$ cat config.mk
export PLATFORM = ihp-sg13g2
export DESIGN_NAME = led_controller
export DESIGN_NICKNAME = d
export VERILOG_FILES = /design/src/rtl/led_pkg.sv /design/src/rtl/led_chunk_buffer.sv /design/src/rtl/led_controller.sv
export SDC_FILE = /design/constraint.sdc
export NUM_CORES = 2
export LEC_CHECK = 0
export BUFFER_PORTS_ARGS = -buffer_cell sg13g2_buf_2
export CAP_MARGIN = 0
export CORE_UTILIZATION = 40
export DETAILED_ROUTE_END_ITERATION = 10
export HOLD_SLACK_MARGIN = 0.05
export PLACE_DENSITY = 0.66
export SYNTH_ARGS = -nofsm -noshare
export SYNTH_HDL_FRONTEND = slang
export SYNTH_HIERARCHICAL = 1
export SYNTH_SLANG_ARGS = --single-unit
$ cat constraint.sdc
create_clock -name clk -period 3.64 [get_ports clk]
set_input_delay 0.364 -clock clk [delete_from_list [all_inputs] [get_ports clk]]
set_output_delay 0.364 -clock clk [all_outputs]
set_load 0.005 [all_outputs]
$ cat src/rtl/led_pkg.sv
// Shared types and constants for the LED-cube scan-refresh driver.
package led_pkg;

  localparam int unsigned NUM_LANES       = 12;
  localparam int unsigned NUM_ROWS        = 16;
  localparam int unsigned CHUNK_W         = 32;
  localparam int unsigned ADDR_W          = 4;
  localparam int unsigned ROW_W           = $clog2(NUM_ROWS);
  localparam int unsigned PANEL_W         = 2;
  localparam int unsigned LANES_PER_PANEL = 3;

  typedef enum logic [1:0] {
    LOAD,
    SHIFT,
    LATCH,
    DISPLAY
  } led_state_e;

  typedef struct packed {
    logic [ADDR_W-1:0]  addr;
    logic [CHUNK_W-1:0] data;
  } chunk_wr_t;

  typedef logic [NUM_LANES-1:0][CHUNK_W-1:0] lane_words_t;

  // All-ones on the three RGB lanes of the selected panel, zero elsewhere.
  function automatic lane_words_t test_pattern(input logic [PANEL_W-1:0] panel);
    lane_words_t pat;
    pat = '0;
    for (int unsigned k = 0; k < NUM_LANES; k++) begin
      if (PANEL_W'(k / LANES_PER_PANEL) == panel) begin
        pat[k] = '1;
      end
    end
    return pat;
  endfunction

endpackage

$ cat src/rtl/led_chunk_buffer.sv
// Row shadow buffer: one 32-bit chunk per lane, host-writable, read in parallel.
module led_chunk_buffer
  import led_pkg::*;
(
  input  logic        clk,
  input  logic        reset,
  input  logic        wr_en,
  input  chunk_wr_t   wr,
  output lane_words_t chunks
);

  // Addresses past the last lane match no entry and are dropped.
  always_ff @(posedge clk) begin
    if (reset) begin
      chunks <= '0;
    end else if (wr_en) begin
      for (int unsigned i = 0; i < NUM_LANES; i++) begin
        if (wr.addr == ADDR_W'(i)) begin
          chunks[i] <= wr.data;
        end
      end
    end
  end

endmodule

$ cat src/rtl/led_controller.sv
// Scan-refresh driver: snapshots the chunk buffer, shifts it out on 12 lanes,
// latches the drivers and enables the addressed row, forever.
module led_controller
  import led_pkg::*;
#(
  parameter int unsigned SHIFT_BITS     = 32,
  parameter int unsigned DISPLAY_CYCLES = 64
) (
  input  logic                 clk,
  input  logic                 reset,
  input  logic                 test_panel_select_n,
  input  logic [CHUNK_W-1:0]   chunk_data,
  input  logic [ADDR_W-1:0]    chunk_addr,
  input  logic                 chunk_write_enable,
  input  logic [ROW_W-1:0]     row_addr,
  input  logic [PANEL_W-1:0]   panel_addr,
  output logic                 serial_clk,
  output logic                 latch_enable,
  output logic                 output_enable_n,
  output logic [NUM_LANES-1:0] serial_data_out,
  output logic [NUM_ROWS-1:0]  row_select_n
);

  localparam int unsigned SHIFT_CYCLES = 2 * SHIFT_BITS;
  localparam int unsigned CNT_MAX      = (SHIFT_CYCLES > DISPLAY_CYCLES) ? SHIFT_CYCLES : DISPLAY_CYCLES;
  localparam int unsigned CNT_W        = $clog2(CNT_MAX);

  led_state_e           state, state_nxt;
  logic [CNT_W-1:0]     cnt, cnt_nxt;
  lane_words_t          shreg, shreg_nxt;
  logic [ROW_W-1:0]     row_q, row_q_nxt;
  logic                 lit, lit_nxt;

  logic                 sclk_nxt;
  logic                 latch_nxt;
  logic                 oe_n_nxt;
  logic [NUM_LANES-1:0] sdo_nxt;
  logic [NUM_ROWS-1:0]  rsel_nxt;

  chunk_wr_t            chunk_wr;
  lane_words_t          chunks;
  lane_words_t          load_words;

  assign chunk_wr = chunk_wr_t'{addr: chunk_addr, data: chunk_data};

  led_chunk_buffer u_buf (
    .clk    (clk),
    .reset  (reset),
    .wr_en  (chunk_write_enable),
    .wr     (chunk_wr),
    .chunks (chunks)
  );

  assign load_words = test_panel_select_n ? chunks : test_pattern(panel_addr);

  // Outputs are computed for the state being entered so they line up with it.
  always_comb begin
    state_nxt = state;
    cnt_nxt   = cnt;
    shreg_nxt = shreg;
    row_q_nxt = row_q;
    lit_nxt   = lit;
    sclk_nxt  = 1'b0;
    latch_nxt = 1'b0;
    oe_n_nxt  = ~lit;
    sdo_nxt   = serial_data_out;
    rsel_nxt  = row_select_n;

    case (state)
      LOAD: begin
        state_nxt = SHIFT;
        cnt_nxt   = '0;
        shreg_nxt = load_words;
        row_q_nxt = row_addr;
        for (int unsigned k = 0; k < NUM_LANES; k++) begin
          sdo_nxt[k] = load_words[k][CHUNK_W-1];
        end
      end
      SHIFT: begin
        if (cnt == CNT_W'(SHIFT_CYCLES - 1)) begin
          state_nxt = LATCH;
          cnt_nxt   = '0;
          latch_nxt = 1'b1;
          oe_n_nxt  = 1'b1;
          rsel_nxt  = ~(NUM_ROWS'(1) << row_q);
        end else begin
          cnt_nxt = cnt + CNT_W'(1);
          if (!cnt[0]) begin
            sclk_nxt = 1'b1;
          end else begin
            // Falling half: advance every lane to its next bit, MSB first.
            for (int unsigned k = 0; k < NUM_LANES; k++) begin
              shreg_nxt[k] = {shreg[k][CHUNK_W-2:0], 1'b0};
              sdo_nxt[k]   = shreg[k][CHUNK_W-2];
            end
          end
        end
      end
      LATCH: begin
        state_nxt = DISPLAY;
        cnt_nxt   = '0;
        lit_nxt   = 1'b1;
        oe_n_nxt  = 1'b0;
      end
      DISPLAY: begin
        oe_n_nxt = 1'b0;
        if (cnt == CNT_W'(DISPLAY_CYCLES - 1)) begin
          state_nxt = LOAD;
          cnt_nxt   = '0;
        end else begin
          cnt_nxt = cnt + CNT_W'(1);
        end
      end
      default: begin
        state_nxt = LOAD;
        cnt_nxt   = '0;
      end
    endcase
  end

  always_ff @(posedge clk) begin
    if (reset) begin
      state           <= LOAD;
      cnt             <= '0;
      shreg           <= '0;
      row_q           <= '0;
      lit             <= 1'b0;
      serial_clk      <= 1'b0;
      latch_enable    <= 1'b0;
      output_enable_n <= 1'b1;
      serial_data_out <= '0;
      row_select_n    <= '1;
    end else begin
      state           <= state_nxt;
      cnt             <= cnt_nxt;
      shreg           <= shreg_nxt;
      row_q           <= row_q_nxt;
      lit             <= lit_nxt;
      serial_clk      <= sclk_nxt;
      latch_enable    <= latch_nxt;
      output_enable_n <= oe_n_nxt;
      serial_data_out <= sdo_nxt;
      row_select_n    <= rsel_nxt;
    end
  end

endmodule

==> flow_metrics.py <==
metrics = {
    "detailed_routing": {
        "drc_errors": 0,
        "dr.pass1.iters": 6,
        "ant_nets": 0,
        "via_per_inst": 5.69,
        "vias": 29500,
        "drt_iter0_markers": 1392,
        "finalWirelength_um": 142000,
        "detail_route.wl_per_cell_um": 27.4,
    },
    "timing": {
        "tightest_slew_ps": 1080,
        "setup_viol": 0,
        "layout_min_cycle_time_ps": 2210,
        "setup_tns_ps": 0,
        "relSlewSlack": 0.569,
        "fmax_mhz": 452,
        "clock_skew_ps": 8.22,
        "finalCritPeriodShare": 0.608,
        "slew_violations": 0,
        "finalHoldViolCount": 0,
        "grt_setup_unrepaired": "false",
        "drv_fanout": 1,
    },
    "pwr": {
        "seqPwrFrac": 0.576,
        "p_leak_nw": 6670,
        "switching_share": 0.163,
        "p_switching_mw": 3.49,
        "peakVddDrop_mv": 5.92,
        "p_clk_frac": 0.364,
        "power.density_nw_per_um2": 245,
        "comb_power_share": 0.060,
        "internal-power_mw": 17.9,
    },
    "cells_and_area": {
        "syn2layout_area_growth_pct": 16.0,
        "fillers": 10700,
        "drive_above_1_share": 0.0445,
        "fin_util": 0.468,
        "diodes": 0,
        "multi_input_area_um2": 30000,
        "nets": 5222,
        "final-seq-area_um2": 39200,
    },
    "logic_synthesis": {
        "yosysSeqAreaShare": 0.520,
        "synth_warnings": 4,
        "avgSynthCellArea_um2": 18.7,
        "synth.distinct_cells": 30,
        "syn-cell-area_um2": 75400,
        "synthCells": 4035,
        "synth.ff_latch_count": 800,
    },
    "floorplanning": {
        "die_y_um": 469,
        "dieArea_um2": 220000,
        "fp-row-count": 114,
        "n_tap_cell": 0,
        "core_region_area_um2": 187000,
        "die-width_um": 469,
        "ios": 77,
        "initial_utilization": 0.403,
    },
    "clocking": {
        "cts_root_buffer": "buf_16",
        "holdBufCountCts": 0,
        "htreeDepth": 4,
        "cts.reportedPaths.clkPinSlew_ps": 20,
        "cts_buffers": 117,
        "cts_tree": "done",
        "cts_max_path_buffers": 3,
        "cts_sinks": 800,
        "clk_latency_ps": 360,
        "cts_resized": 0,
        "cts_setup_buffers": 0,
    },
    "critical_path": {
        "cp_max_fo": 8,
        "critPathArrivalTime_ps": 2460,
        "crit_end": "shreg[102]",
        "cp-start-kind": "flop",
        "cp-startpoint": "cnt[0]",
        "required_ps": 3880,
        "rrSetupSlack_ps": 1430,
        "reg2reg_from": "cnt[0]",
        "end_kind": "flop",
        "critPathKind": "reg -> reg",
        "rr_worst_depth": 8,
        "r2r-end": "shreg[102]",
    },
    "hold_path": {
        "holdCritPathClass": "in -> reg",
        "min_from": "row_addr[1]",
    },
    "placed_design": {
        "io_buffers": 76,
        "place_congestion": 0.449,
        "hpwl_um": 107000,
    },
    "global_route": {
        "grt_max_degree": 17,
        "grt_usage": 0.0825,
        "grt_pass1_vias": 31300,
        "grt_pass1_wl_um": 219000,
        "antenna_found_initial": 1,
        "overflow": 0,
    },
    "outcome": {
        "violations": "fanout limit",
        "run_status": "finished with violations",
    },
    "job": {
        "cap_violations": 0,
    },
}
-- per-stage QoR --
stage | setup WS, ps | hold slack (ps) | std cells | power [mW] | area, um2
final | 1430 | 188 | 5186 | 21.4 | 87500
after global placement | 1380 | 274 | 5057 | 13.7 | 81600
after detailed placement | 1380 | 286 | 5057 | 13.7 | 81600
after CTS | 1390 | 116 | 5186 | 21.5 | 87500
after global routing | 1180 | 107 | 5186 | 22.0 | 87500
after floorplan | 2280 | 263 | 4833 | 13.4 | 81200
-- state kept, by name, summed over array words and instances, names as in the netlist --
name	cells
serial_clk	1
state	2
cnt	6
u_buf/chunks	384
lit	1
row_q	4
latch_enable	1
row_select_n	16
shreg	372
output_enable_n	1
serial_data_out	12
-- metal layers --
metal / GRT usage / vias up / routed length [um]
Metal5: 0 / - / 30
Metal4: 0.000584 / 5 / 2920
Metal3: 0.139 / 410 / 65500
Metal2: 0.195 / 13400 / 73400
Metal1: - / 15700 / -
-- placed cells by master, fill, tap and decap left out, drive strengths merged --
| cell | n |
|---|---|
| or2 | 1 |
| mux2 | 756 |
| dfrbpq | 800 |
| xnor2 | 2 |
| nand3 | 4 |
| xor2 | 4 |
| nand2 | 398 |
| a21oi | 52 |
| nand2b | 7 |
| tiehi | 800 |
| nor2 | 369 |
| nor2b | 450 |
| a21o | 12 |
| and4 | 2 |
| a221oi | 345 |
| buf | 753 |
| nor3 | 35 |
| o21ai | 33 |
| and2 | 3 |
| nand3b | 5 |
| nand4 | 6 |
| inv | 349 |
-- cell usage after synthesis (all sizes together) --
cell / instances / area share
a21o: 12 / 0.0020
a21oi: 52 / 0.0063
a221oi: 345 / 0.066
and2: 3 / 0.00036
and4: 2 / 0.00038
buf: 400 / 0.057
dfrbpq: 800 / 0.52
inv: 349 / 0.025
mux2: 756 / 0.18
nand2: 398 / 0.038
nand2b: 7 / 0.00099
nand3: 4 / 0.00048
nand3b: 5 / 0.00084
nand4: 6 / 0.00087
nor2: 369 / 0.036
nor2b: 450 / 0.054
nor3: 35 / 0.0043
o21ai: 33 / 0.0040
or2: 1 / 0.00012
tiehi: 2 / 0.00019
xnor2: 2 / 0.00038
xor2: 4 / 0.00077
-- worst min path at each step --
stage                to  slack (ps)  depth (start not counted)
4_1_cts        row_q[1]         120                          3
2_1_floorplan       lit         260                          2
6_report       row_q[1]         190                          3
3_3_place_gp        lit         270                          2
5_1_grt        row_q[1]         110                          3
3_5_place_dp        lit         290                          2
-- area by class of cell --
class,count,area share
repair buffers,624,0.0537
flip-flops and latches,800,0.448
clock buffers,129,0.0669
inverters,349,0.0217
tie cells,800,0.0664
multi-input cells,2484,0.343
-- power by group through the flow --
stage	Sequential (mW)	Clock [mW]	Combinational (mW)
after floorplan	12.4	0	1.01
after global placement	12.4	0	1.26
after detailed placement	12.4	0	1.27
after CTS	12.3	7.86	1.28
after global routing	12.4	8.16	1.43
final	12.4	7.79	1.29
-- worst max-delay path, stage by stage (launching register included) --
cell and delay (ps):
dfrbpq_1 260, and4_1 270, nand4_1 210, and2_1 240
buf_1 240, buf_1 250, buf_1 220, buf_1 220
mux2_1 180
-- cells by family after synthesis --
logic type             Yosys count  share of synthesized area
XOR/XNOR                         6                    0.00115
AND/OR/NAND/NOR               1280                      0.137
other                            2                   0.000192
buffers and inverters          749                     0.0818
flip-flops                     800                      0.520
multiplexers                   756                      0.182
AO/OA/AOI/OAI                  442                     0.0787
Power figures use the tool's default switching activity.
